===== src/rtl/tdm_demux_4.sv =====
// tdm_demux_4: 1:4 time-division demultiplexer with sof-based framing.
// Slots 0..2 are held in shadow registers; the slot-3 beat completes the
// frame and all four outputs load together, so a partial frame never
// reaches y1..y4.
module tdm_demux_4 #(
    parameter int unsigned WIDTH = 1
) (
    input  logic             clk,
    input  logic             rst_n,
    input  logic [WIDTH-1:0] din,
    input  logic             din_valid,
    input  logic             sof,
    output logic [WIDTH-1:0] y1,
    output logic [WIDTH-1:0] y2,
    output logic [WIDTH-1:0] y3,
    output logic [WIDTH-1:0] y4,
    output logic             c1,
    output logic             c2,
    output logic             frame_valid,
    output logic             sync_err
);

    typedef enum logic {
        HUNT = 1'b0,
        SYNC = 1'b1
    } state_t;

    state_t           state;
    logic [1:0]       slot;
    logic [WIDTH-1:0] sh0;
    logic [WIDTH-1:0] sh1;
    logic [WIDTH-1:0] sh2;

    // Slot counter is the registered next-slot indication.
    assign c1 = slot[1];
    assign c2 = slot[0];

    // Framing FSM, shadow capture and double-buffered output load.
    always_ff @(posedge clk or negedge rst_n) begin
        if (!rst_n) begin
            state       <= HUNT;
            slot        <= 2'd0;
            sh0         <= '0;
            sh1         <= '0;
            sh2         <= '0;
            y1          <= '0;
            y2          <= '0;
            y3          <= '0;
            y4          <= '0;
            frame_valid <= 1'b0;
            sync_err    <= 1'b0;
        end else begin
            frame_valid <= 1'b0;
            sync_err    <= 1'b0;
            if (din_valid) begin
                case (state)
                    HUNT: begin
                        if (sof) begin
                            sh0   <= din;
                            slot  <= 2'd1;
                            state <= SYNC;
                        end
                    end
                    SYNC: begin
                        if (slot == 2'd0) begin
                            if (sof) begin
                                sh0  <= din;
                                slot <= 2'd1;
                            end else begin
                                // Missing sof: drop the beat and re-hunt.
                                sync_err <= 1'b1;
                                slot     <= 2'd0;
                                state    <= HUNT;
                            end
                        end else if (sof) begin
                            // Early sof: abandon partial frame, restart at slot 0.
                            sync_err <= 1'b1;
                            sh0      <= din;
                            slot     <= 2'd1;
                        end else begin
                            case (slot)
                                2'd1:    sh1 <= din;
                                2'd2:    sh2 <= din;
                                default: begin
                                    y1          <= sh0;
                                    y2          <= sh1;
                                    y3          <= sh2;
                                    y4          <= din;
                                    frame_valid <= 1'b1;
                                end
                            endcase
                            slot <= slot + 2'd1;
                        end
                    end
                    default: begin
                        state <= HUNT;
                        slot  <= 2'd0;
                    end
                endcase
            end
        end
    end

endmodule


===== config.mk =====
export PLATFORM = asap7
export DESIGN_NAME = tdm_demux_4
export DESIGN_NICKNAME = d
export VERILOG_FILES = /design/src/rtl/tdm_demux_4.sv
export SDC_FILE = /design/constraint.sdc
export NUM_CORES = 1
export LEC_CHECK = 0
export BUFFER_PORTS_ARGS = -buffer_cell BUFx4_ASAP7_75t_R
export CAP_MARGIN = 10
export CORE_AREA = 0.5 0.5 4.7 4.9
export CORNER = BC
export CTS_CLUSTER_DIAMETER = 15
export DETAILED_ROUTE_END_ITERATION = 6
export DIE_AREA = 0 0 5.2 5.4
export PLACE_DENSITY = 0.71
export SLEW_MARGIN = 20
export SYNTH_ARGS = -nofsm -noshare
export SYNTH_HDL_FRONTEND = slang
export SYNTH_SLANG_ARGS = --single-unit

===== constraint.sdc =====
# times in ps, capacitances in fF
create_clock -name clk -period 190 [get_ports clk]
set_input_delay 19 -clock clk [delete_from_list [all_inputs] [get_ports clk]]
set_output_delay 19 -clock clk [all_outputs]
set_load 1 [all_outputs]

==> results of run 1 <==
==> flip-flops by register name (all words and copies together), names as in the netlist <==
signal and count:
slot 2, frame_valid 1, sh0 1, sh1 1, sh2 1, state 1
sync_err 1, y1 1, y2 1, y3 1, y4 1
==> metrics by stage <==
stage	area [um^2]	total power, mW	instances	hold WS [ps]
2_1_floorplan	8.82	0.239	68	2.10
4_1_cts	11.3	0.360	116	9.11
5_1_grt	11.3	0.370	116	7.95
6_report	11.3	0.357	116	9.58
3_5_place_dp	10.8	0.283	110	28.5
3_3_place_gp	10.8	0.282	110	28.6
==> power groups by stage <==
stage	combinational, mW	clock (mW)	sequential [mW]
2_1_floorplan	0.0871	0	0.152
3_3_place_gp	0.127	0	0.155
3_5_place_dp	0.128	0	0.155
4_1_cts	0.130	0.0768	0.153
5_1_grt	0.135	0.0800	0.155
6_report	0.129	0.0759	0.153
==> final cells by class <==
class	count	area (um^2)	share of cell area, %
sequential	12	4.55	40.3
clock buffer	4	0.394	3.48
timing repair buffer	14	1.37	12.1
multi-input combinational	30	2.96	26.2
inverter	12	0.569	5.03
tie	12	0.525	4.65
tap	32	0.933	8.26
==> per-layer routing <==
metal | part of all wire (%) | track usage [%] | wire length, um | vias to the layer above
M5 | 4.2 | 3.61 | 5 | 0
M1 | - | - | - | 221
M7 | 0 | 0 | 0 | -
M6 | 0 | 0 | 0 | 0
M2 | 38 | 13.4 | 45 | 292
M3 | 49 | 11.6 | 58 | 22
M4 | 6.8 | 2.71 | 8 | 8
==> worst max-delay path by stage <==
stage	startpoint	to	slack, ps	cells after the start
CTS	slot[0]$_DFFE_PN0P_	sh2$_DFFE_PN0P_	40	4
global placement	slot[0]$_DFFE_PN0P_	sh2$_DFFE_PN0P_	45	4
detailed placement	slot[0]$_DFFE_PN0P_	sh2$_DFFE_PN0P_	42	4
finish	slot[0]$_DFFE_PN0P_	sh2$_DFFE_PN0P_	39	4
global route	slot[0]$_DFFE_PN0P_	sh2$_DFFE_PN0P_	36	4
floorplan	slot[0]$_DFFE_PN0P_	sh2$_DFFE_PN0P_	48	4
==> cell usage in the layout (no fill, tap or decap) <==
master	instances
DFFASRHQNx1	12
OA21x2	4
OAI21x1	1
BUFx4	12
OR5x1	2
NOR2x1	1
AND3x1	3
INVx1	10
BUFx2	5
NAND2x1	6
XNOR2x2	1
AO21x1	4
OR5x2	1
INVx2	1
AO21x2	1
TIEHIx1	12
AND2x2	4
AOI21x1	2
INVx3	1
BUFx8	1
==> kinds of logic (layout without fill, tap and decap cells) <==
kind of cell | count (synthesis) | after routing | synth area share [%]
other | 1 | 12 | 0.524
AND/OR/NAND/NOR | 17 | 17 | 19.1
XOR/XNOR | 1 | 1 | 1.92
AO/OA/AOI/OAI | 12 | 12 | 14.5
buffers and inverters | 14 | 30 | 9.44
flip-flops | 12 | 12 | 54.5
==> what timing repair did <==
action,CTS,global route
hold buffers,2,0
hold endpoints to repair,12,0
setup endpoints to repair,0,0
==> out/qor.txt, run 1 <==
post-DP HPWL -> 92.7 um
DIE HEIGHT -> 5.40 um
worst hold stages -> 2
FF+latch count, synth -> 12
cell family with most CP delay -> flip-flops
largest net degree at the start of global routing -> 13
Worst Hold End -> sh1$_DFFE_PN0P_
count leader, synth -> DFFASRHQNx1
Fin. Hold Viols -> 0
post-CTS sizing -> 0
Synth top area share -> 54.5%
routed via count -> 543
# clock sinks -> 12
slew margin rel. -> 88.1%
fin worst setup slack -> 39.3 ps
Clock Latency Late Sink -> 30 ps
worst path required time -> 207 ps
Final ANT Viol Nets -> 0
crit path DAT -> 168 ps
port bufs -> 12
Cell Pwr Density -> 31600 nW/um^2
total track usage -> 6.31%
Setup crit start kind -> register
Total Neg Setup Slack -> 0 ps
Worst setup EP type -> register
Int Pwr -> 253 uW
P&R area growth vs syn -> 35.5%
worst r2r dst -> sh2$_DFFE_PN0P_
Peak VDD IR -> 7.61 mV
routed length per instance -> 1.02 um
post-synth design cell area -> 8.34 um^2
setup bufs post-CTS -> 0
clock buffer count from CTS -> 3
Diodes inserted -> 0
fin. max-slew vios -> 0
Max Freq -> 6.64 GHz
routed vias/inst -> 4.68
synth unique cells -> 19
Critical-path top delay cell -> DFFASRHQNx1
CP Max Fanout -> 6
Leak -> 5.39 nW
die area -> 28.1 um^2
number of remaining DRC errors -> 0
cell chain of the critical path -> INVx1, OR5x1, NAND2x1, OA21x2
Final nets -> 90
Root Driver -> BUFx2
post-place setup slack -> 42.3 ps
Buf+Inv Stages, Crit Path -> 1
Flop pwr share -> 42.7%
final RePlAce weighted congestion -> 0.475
clk slew on worst S/H paths -> 16 ps
Sw Share -> 29.3%
Yosys top cell by area -> DFFASRHQNx1
combinational group share of total power -> 36.1%
H-tree depth -> 1
RR Startpoint -> slot[0]$_DFFE_PN0P_
DRT Pass-1 Iters -> 2
Overflow after GRT -> 0
status -> finished, final reports clean
Seq/Total Area, Yosys -> 54.5%
Psw -> 105 uW
fin crit share -> 79.3%
vias in the first global route -> 533
boundary pin count -> 13
first-pass GRT wire length -> 216 um
Yosys Warn Count -> 1
CP Class -> register to register
final WL -> 118 um
slowest cell delay on critical path -> 54 ps
final core area utilization -> 62.9%
Site Rows -> 16
CTS tree -> done
Setup Skew -> 1.50 ps
HP Class -> primary input to register
Clock power frac -> 21.2%
max-cap violations -> 0
CTS max path bufs -> 2
Least-Margin Pin Slew -> 38.1 ps
Starting Density -> 46.4%
min Tclk post-route -> 151 ps
# setup viols final -> 0
CORE AREA -> 18.0 um^2
Avg Inst Size Synth -> 0.146 um^2
Hold Crit Start -> din
Synth top cells by count -> DFFASRHQNx1, INVx1, NAND2x1
layout cell share with drive strength beyond 1 -> 36.9%
filler instances -> 97
reg-to-reg slack, setup -> 39 ps
Worst Reg-to-Reg Cells -> 4
synth top area cells -> DFFASRHQNx1, NAND2x1, INVx1
die span in x -> 5.20 um
RSZ-0062 raised after global routing -> false
Async SR Flop Fraction -> 100%
Iteration-0 DRC Markers -> 5
Top FF cell, synth -> DFFASRHQNx1
cells after synthesis -> 57
Power figures use the tool's default switching activity.
==> run 2, diff against run 1 <==
- CORE_AREA: 0.5 0.5 4.7 4.9 -> 0.5 0.5 4.9 5.1
- DIE_AREA: 0 0 5.2 5.4 -> 0 0 5.4 5.6
- PLACE_DENSITY: 0.71 -> 0.68
- clock period: 190 -> 130 ps (I/O delays scaled with it)
==> run 2 against run 1 <==
Effect of this change: the run now ends with setup timing unresolved; via count is 12% higher; clock skew up 0.27 ps; flip-flop and latch count stayed put; sequential power grew 43%; critical path depth decreased by 1; non-clock buffer count rose by 11; combinational power up 87%; core utilization increased by 4.2 points; routed wire length increased by 17%; global-route usage is 0.44 points higher; die area is 7.7% higher; clock power increased by 49%; critical endpoint is now y3$_DFFE_PN0P_.
==> out/qor.txt, run 2 (synthesized netlist as in run 1, its figures left out) <==
fin crit share -> 110% (+31 points)
slowest cell delay on critical path -> 53 ps (-2 ps)
fin worst setup slack -> -13.2 ps (-52.5 ps)
combinational group share of total power -> 42.1% (+6.0 points)
post-route insts no fill -> 127 (+9.5%)
Diodes inserted -> 0 (unchanged)
routed via count -> 606 (+12%)
M3 WL post-DR -> 67 um (+16%)
routed length per instance -> 1.09 um (+6.8%)
Worst Reg-to-Reg Cells -> 3 (-1)
highest-count cells in the layout ignoring fill and taps -> DFFASRHQNx1, TIEHIx1, INVx1, BUFx4, BUFx3
port bufs -> 12 (unchanged)
# clock sinks -> 12 (unchanged)
reg-to-reg slack, setup -> -13 ps (-52 ps)
Critical-path top delay cell -> DFFASRHQNx1
Hold Crit Start -> din
WP depth -> 3 (-1)
layout cell share with drive strength beyond 1 -> 44.2% (+7.3 points)
slew margin rel. -> 87.8% (-0.26 points)
Least-Margin Pin Slew -> 38.9 ps (+0.841 ps)
first-pass GRT wire length -> 234 um (+8.3%)
routed wl M4 -> 12 um (+50%)
die span in x -> 5.40 um (+3.8%)
Site Rows -> 16 (unchanged)
Clock power frac -> 19.8% (-1.4 points)
clock buffer count from CTS -> 3 (unchanged)
Clock Latency Late Sink -> 30 ps (about the same)
# setup viols final -> 12 (+12)
Int Pwr -> 407 uW (+61%)
clk slew on worst S/H paths -> 17 ps (about the same)
final RePlAce weighted congestion -> 0.495 (+4.2%)
Final nets -> 101 (+12%)
Root Driver -> BUFx2
Buf+Inv Stages, Crit Path -> 0 (-1)
RSZ-0062 raised after global routing -> true
placed insts -> 118 (+7.3%)
H-tree depth -> 1 (unchanged)
Worst Hold End -> sh2$_DFFE_PN0P_
worst hold stages -> 2 (unchanged)
Overflow after GRT -> 0 (unchanged)
DRT Pass-1 Iters -> 2 (unchanged)
Setup crit start kind -> register
die area -> 30.2 um^2 (+7.7%)
boundary pin count -> 13 (unchanged)
Peak VDD IR -> 11.5 mV (+51%)
Fin. Hold Viols -> 0 (unchanged)
Iteration-0 DRC Markers -> 3 (-2)
vias in the first global route -> 567 (+6.4%)
max FFs per register -> 2 (unchanged)
cell chain of the critical path -> OR5x2, AND2x2, AOI21x1
cell family with most CP delay -> simple AND/OR/NAND/NOR gates
Sw Share -> 28.9% (-0.35 points)
post-DP HPWL -> 107 um (+15%)
Final ANT Viol Nets -> 0 (unchanged)
Psw -> 166 uW (+58%)
HP Class -> primary input to register
Finished Cell Area -> 12.5 um^2 (+11%)
CP Class -> register to register
Max Freq -> 6.98 GHz (+5.2%)
Cell Pwr Density -> 45700 nW/um^2 (+45%)
Largest Register -> slot
worst path required time -> 147 ps (-60 ps)
filler instances -> 97 (unchanged)
total track usage -> 6.75% (+0.44 points)
CP Max Fanout -> 6 (unchanged)
CTS tree -> done
failing checks -> setup timing
routed vias/inst -> 4.77 (+1.9%)
crit path DAT -> 160 ps (-7 ps)
fin. max-slew vios -> 0 (unchanged)
number of remaining DRC errors -> 0 (unchanged)
worst r2r dst -> y3$_DFFE_PN0P_
DIE HEIGHT -> 5.60 um (+3.7%)
CORE AREA -> 18.7 um^2 (+3.9%)
Starting Density -> 44.7% (-1.7 points)
Total Neg Setup Slack -> -114 ps (-114 ps)
RR Startpoint -> slot[1]$_DFFE_PN0P_
WL M2 -> 51 um (+13%)
Worst setup EP type -> register
placed cell areas -> 11.5 um^2 (+7.0%)
min Tclk post-route -> 143 ps (-7.50 ps)
Leak -> 6.66 nW (+24%)
Setup Skew -> 1.77 ps (+0.268 ps)
Flop pwr share -> 38.2% (-4.5 points)
CTS max path bufs -> 2 (unchanged)
final WL -> 138 um (+17%)
largest net degree at the start of global routing -> 13 (unchanged)
status -> finished, violations left
max-cap violations -> 0 (unchanged)
P&R area growth vs syn -> 50.2%
==> run 2: changes by cell type in the layout (fill, tap and decap cells not counted), sizes merged <==
cell  change
BUF      +11
==> run 2: layer usage <==
metal,share of wire (%),up-vias,track usage [%]
M7,0,-,0
M6,0,0,0
M5,5.1,0,4.52
M4,8.7,7,1.75
M3,49,34,13.4
M2,37,322,13.7
M1,-,243,-
==> run 2: how the worst max path moves through the flow <==
stage / slack, ps / to / start
after global placement: -13 / y3$_DFFE_PN0P_ / slot[0]$_DFFE_PN0P_
after floorplan: -12 / sh2$_DFFE_PN0P_ / slot[0]$_DFFE_PN0P_
final: -13 / y3$_DFFE_PN0P_ / slot[1]$_DFFE_PN0P_
after detailed placement: -14 / y2$_DFFE_PN0P_ / slot[0]$_DFFE_PN0P_
after global routing: -17 / y3$_DFFE_PN0P_ / slot[1]$_DFFE_PN0P_
after CTS: -16 / y3$_DFFE_PN0P_ / slot[1]$_DFFE_PN0P_
==> run 2: power groups by stage <==
| stage | sequential [mW] | clock [mW] | combinational (mW) |
|---|---|---|---|
| after floorplan | 0.222 | 0 | 0.127 |
| after global placement | 0.226 | 0 | 0.209 |
| after detailed placement | 0.226 | 0 | 0.211 |
| after CTS | 0.220 | 0.114 | 0.230 |
| after global routing | 0.221 | 0.120 | 0.252 |
| final | 0.219 | 0.113 | 0.241 |
==> run 2: cell type report <==
class | count | area [um^2] | area share, %
Clock buffer | 4 | 0.394 | 3.14
Inverter | 12 | 0.569 | 4.54
Multi-Input combinational cell | 30 | 3.02 | 24.1
Sequential cell | 12 | 4.55 | 36.3
Tap cell | 32 | 0.933 | 7.45
Tie cell | 12 | 0.525 | 4.19
Timing Repair Buffer | 25 | 2.54 | 20.3
==> run 2: timing repair <==
item | CTS | global route
hold buffers | 2 | 0
setup buffers | 2 | 1
pin swaps | 2 | 2
setup endpoints to repair | 11 | 12
resized for setup | 4 | 2
hold endpoints to repair | 12 | 0
==> run 2: stage by stage <==
| stage | utilization (%) | hold WS (ps) | total power [mW] | worst slack (ps) |
|---|---|---|---|---|
| global placement | 61.7 | 22.6 | 0.435 | -12.6 |
| floorplan | - | -3.90 | 0.350 | -12.1 |
| finish | 67.1 | 3.24 | 0.573 | -13.2 |
| global route | 67.1 | 0.988 | 0.593 | -16.8 |
| detailed placement | 61.7 | 22.6 | 0.437 | -14.4 |
| CTS | 66.0 | 2.69 | 0.564 | -16.4 |
==> run 2: worst reg2reg max path: cells and delay by family, from the launching register on <==
| family | cells | stage delay, ps |
|---|---|---|
| AOI/OAI and AO/OA | 1 | 8 |
| DFF | 1 | 53 |
| and+or+nand+nor | 2 | 69 |
==> run 3, diff against run 2 <==
- SETUP_SLACK_MARGIN: default -> 40.0
==> run 3 against run 2 <==
Effect of this change: the run still ends with setup timing unresolved; first-iteration DRC count decreased by 67%; via count grew 4.5%; combinational power increased by 18%; global-route usage is 0.53 points higher; design area rose by 4.7%; die area is the same; critical path depth stayed put; maximum frequency is 0.83% higher; flip-flop and latch count unchanged; hold slack got worse by 0.11 ps; critical path type unchanged.
==> out/qor.txt, run 3 (synthesized netlist as in run 1, its figures left out) <==
max-cap violations -> 0 (unchanged)
layout cell share with drive strength beyond 1 -> 47.0% (+2.8 points)
Diodes inserted -> 0 (unchanged)
fin. max-slew vios -> 0 (unchanged)
Worst Reg-to-Reg Cells -> 3 (unchanged)
Final nets -> 106 (+5.0%)
RR Startpoint -> slot[0]$_DFFE_PN0P_
Setup Skew -> 1.68 ps (-0.0942 ps)
worst r2r dst -> y3$_DFFE_PN0P_
DRT Pass-1 Iters -> 2 (unchanged)
reg-to-reg slack, setup -> -12 ps (about the same)
die area -> 30.2 um^2 (unchanged)
Cell Pwr Density -> 47100 nW/um^2 (+2.9%)
clock buffer count from CTS -> 3 (unchanged)
port bufs -> 12 (unchanged)
routed length per instance -> 1.12 um (+3.2%)
post-DP HPWL -> 112 um (+5.1%)
number of remaining DRC errors -> 0 (unchanged)
CP Class -> register to register
Root Driver -> BUFx2
total chip power -> 617 uW (+7.7%)
Overflow after GRT -> 0 (unchanged)
# clock sinks -> 12 (unchanged)
HP Class -> primary input to register
Peak VDD IR -> 13.0 mV (+13%)
boundary pin count -> 13 (unchanged)
Clock Latency Late Sink -> 30 ps (about the same)
placed insts -> 120 (+1.7%)
Fin. Hold Viols -> 0 (unchanged)
Finished Cell Area -> 13.1 um^2 (+4.7%)
Worst setup EP type -> register
Site Rows -> 16 (unchanged)
Starting Density -> 44.7% (unchanged)
clk slew on worst S/H paths -> 17 ps (about the same)
Max Freq -> 7.04 GHz (+0.83%)
final RePlAce weighted congestion -> 0.512 (+3.6%)
routed via count -> 633 (+4.5%)
CTS max path bufs -> 2 (unchanged)
CORE AREA -> 18.7 um^2 (unchanged)
failing checks -> setup timing
worst path required time -> 147 ps (about the same)
Setup crit start kind -> register
total track usage -> 7.27% (+0.53 points)
max FFs per register -> 2 (unchanged)
status -> finished, violations left
H-tree depth -> 1 (unchanged)
Largest Register -> slot
routed vias/inst -> 4.80 (+0.50%)
commonest non-fill, non-tap cell in the layout -> BUFx3
# setup viols final -> 12 (unchanged)
post-place setup slack -> -13.8 ps (+0.539 ps)
DIE HEIGHT -> 5.60 um (unchanged)
min Tclk post-route -> 142 ps (-1.17 ps)
vias in the first global route -> 658 (+16%)
CTS tree -> done
die span in x -> 5.40 um (unchanged)
largest net degree at the start of global routing -> 13 (unchanged)
final WL -> 148 um (+7.2%)
P&R area growth vs syn -> 57.2%
highest-count cells in the layout ignoring fill and taps -> BUFx3, DFFASRHQNx1, TIEHIx1
Least-Margin Pin Slew -> 39.7 ps (+0.827 ps)
placed cell areas -> 11.7 um^2 (+1.5%)
fin worst setup slack -> -12.0 ps (+1.17 ps)
CP startpoint -> slot[0]$_DFFE_PN0P_
first-pass GRT wire length -> 262 um (+12%)
RSZ-0062 raised after global routing -> true
CP Max Fanout -> 6 (unchanged)
post-route insts no fill -> 132 (+3.9%)
CP endpoint -> y3$_DFFE_PN0P_
Leak -> 7.31 nW (+9.8%)
Iteration-0 DRC Markers -> 1 (-2)
crit path DAT -> 159 ps (about the same)
fin crit share -> 109% (-0.90 points)
slew margin rel. -> 87.6% (-0.26 points)
Final ANT Viol Nets -> 0 (unchanged)
run 3: cell count changes in the layout (fill, tap and decap cells not counted), sizes merged:
cell	change
BUF	+5
run 3: timing repair:
item	4_1_cts	5_1_grt
endpoints found under the setup margin	19	19
pin swaps	3	1
hold buffers	2	0
cloned	0	0
endpoints found under the hold margin	12	0
gates resized for setup	10	4
setup buffers	5	1
run 3: final cells by class:
type / count / area (um^2)
fill: 105 / 5.55
sequential: 12 / 4.55
timing repair buffer: 30 / 3.12
multi-input combinational: 30 / 3.02
tap: 32 / 0.933
inverter: 12 / 0.569
tie: 12 / 0.525
clock buffer: 4 / 0.394
run 3: report_power, final:
| part | internal [mW] | leakage (nW) | switching (mW) |
|---|---|---|---|
| Sequential | 0.187 | 1.41 | 0.0297 |
| Clock | 0.0654 | 0.283 | 0.0492 |
| Combinational | 0.184 | 5.62 | 0.101 |
| Total | 0.437 | 7.31 | 0.180 |
run 3: worst max-delay path, cell delays in order (launching register included):
cell,delay (ps)
DFFASRHQNx1,50
OR5x2,50
AND2x2,20
AOI21x1,8
run 3: metal layers:
metal | wire (um) | track usage (%) | vias to the layer above | share of wire [%]
M7 | 0 | 0 | - | 0
M2 | 51 | 14.0 | 336 | 34
M1 | - | - | 253 | -
M3 | 79 | 16.0 | 38 | 53
M4 | 12 | 2.18 | 6 | 8.1
M6 | 0 | 0 | 0 | 0
M5 | 4 | 3.43 | 0 | 2.7
run 3: worst min path at each step:
stage / cells after the start / endpoint / from
3_3_place_gp: 1 / sync_err$_DFF_PN0_ / rst_n
4_1_cts: 2 / sh1$_DFFE_PN0P_ / din
5_1_grt: 2 / sh2$_DFFE_PN0P_ / din
2_1_floorplan: 0 / frame_valid$_DFF_PN0_ / rst_n
6_report: 2 / y4$_DFFE_PN0P_ / din
3_5_place_dp: 1 / sync_err$_DFF_PN0_ / rst_n
run 3: per-stage QoR:
step	util, %	hold slack (ps)	TNS [ps]
4_1_cts	69.0	3.22	-77.5
6_report	70.2	3.13	-90.4
5_1_grt	70.2	1.20	-131
3_5_place_dp	62.7	22.7	-87.3
2_1_floorplan	-	-3.90	-62.2
3_3_place_gp	62.7	22.6	-61.6
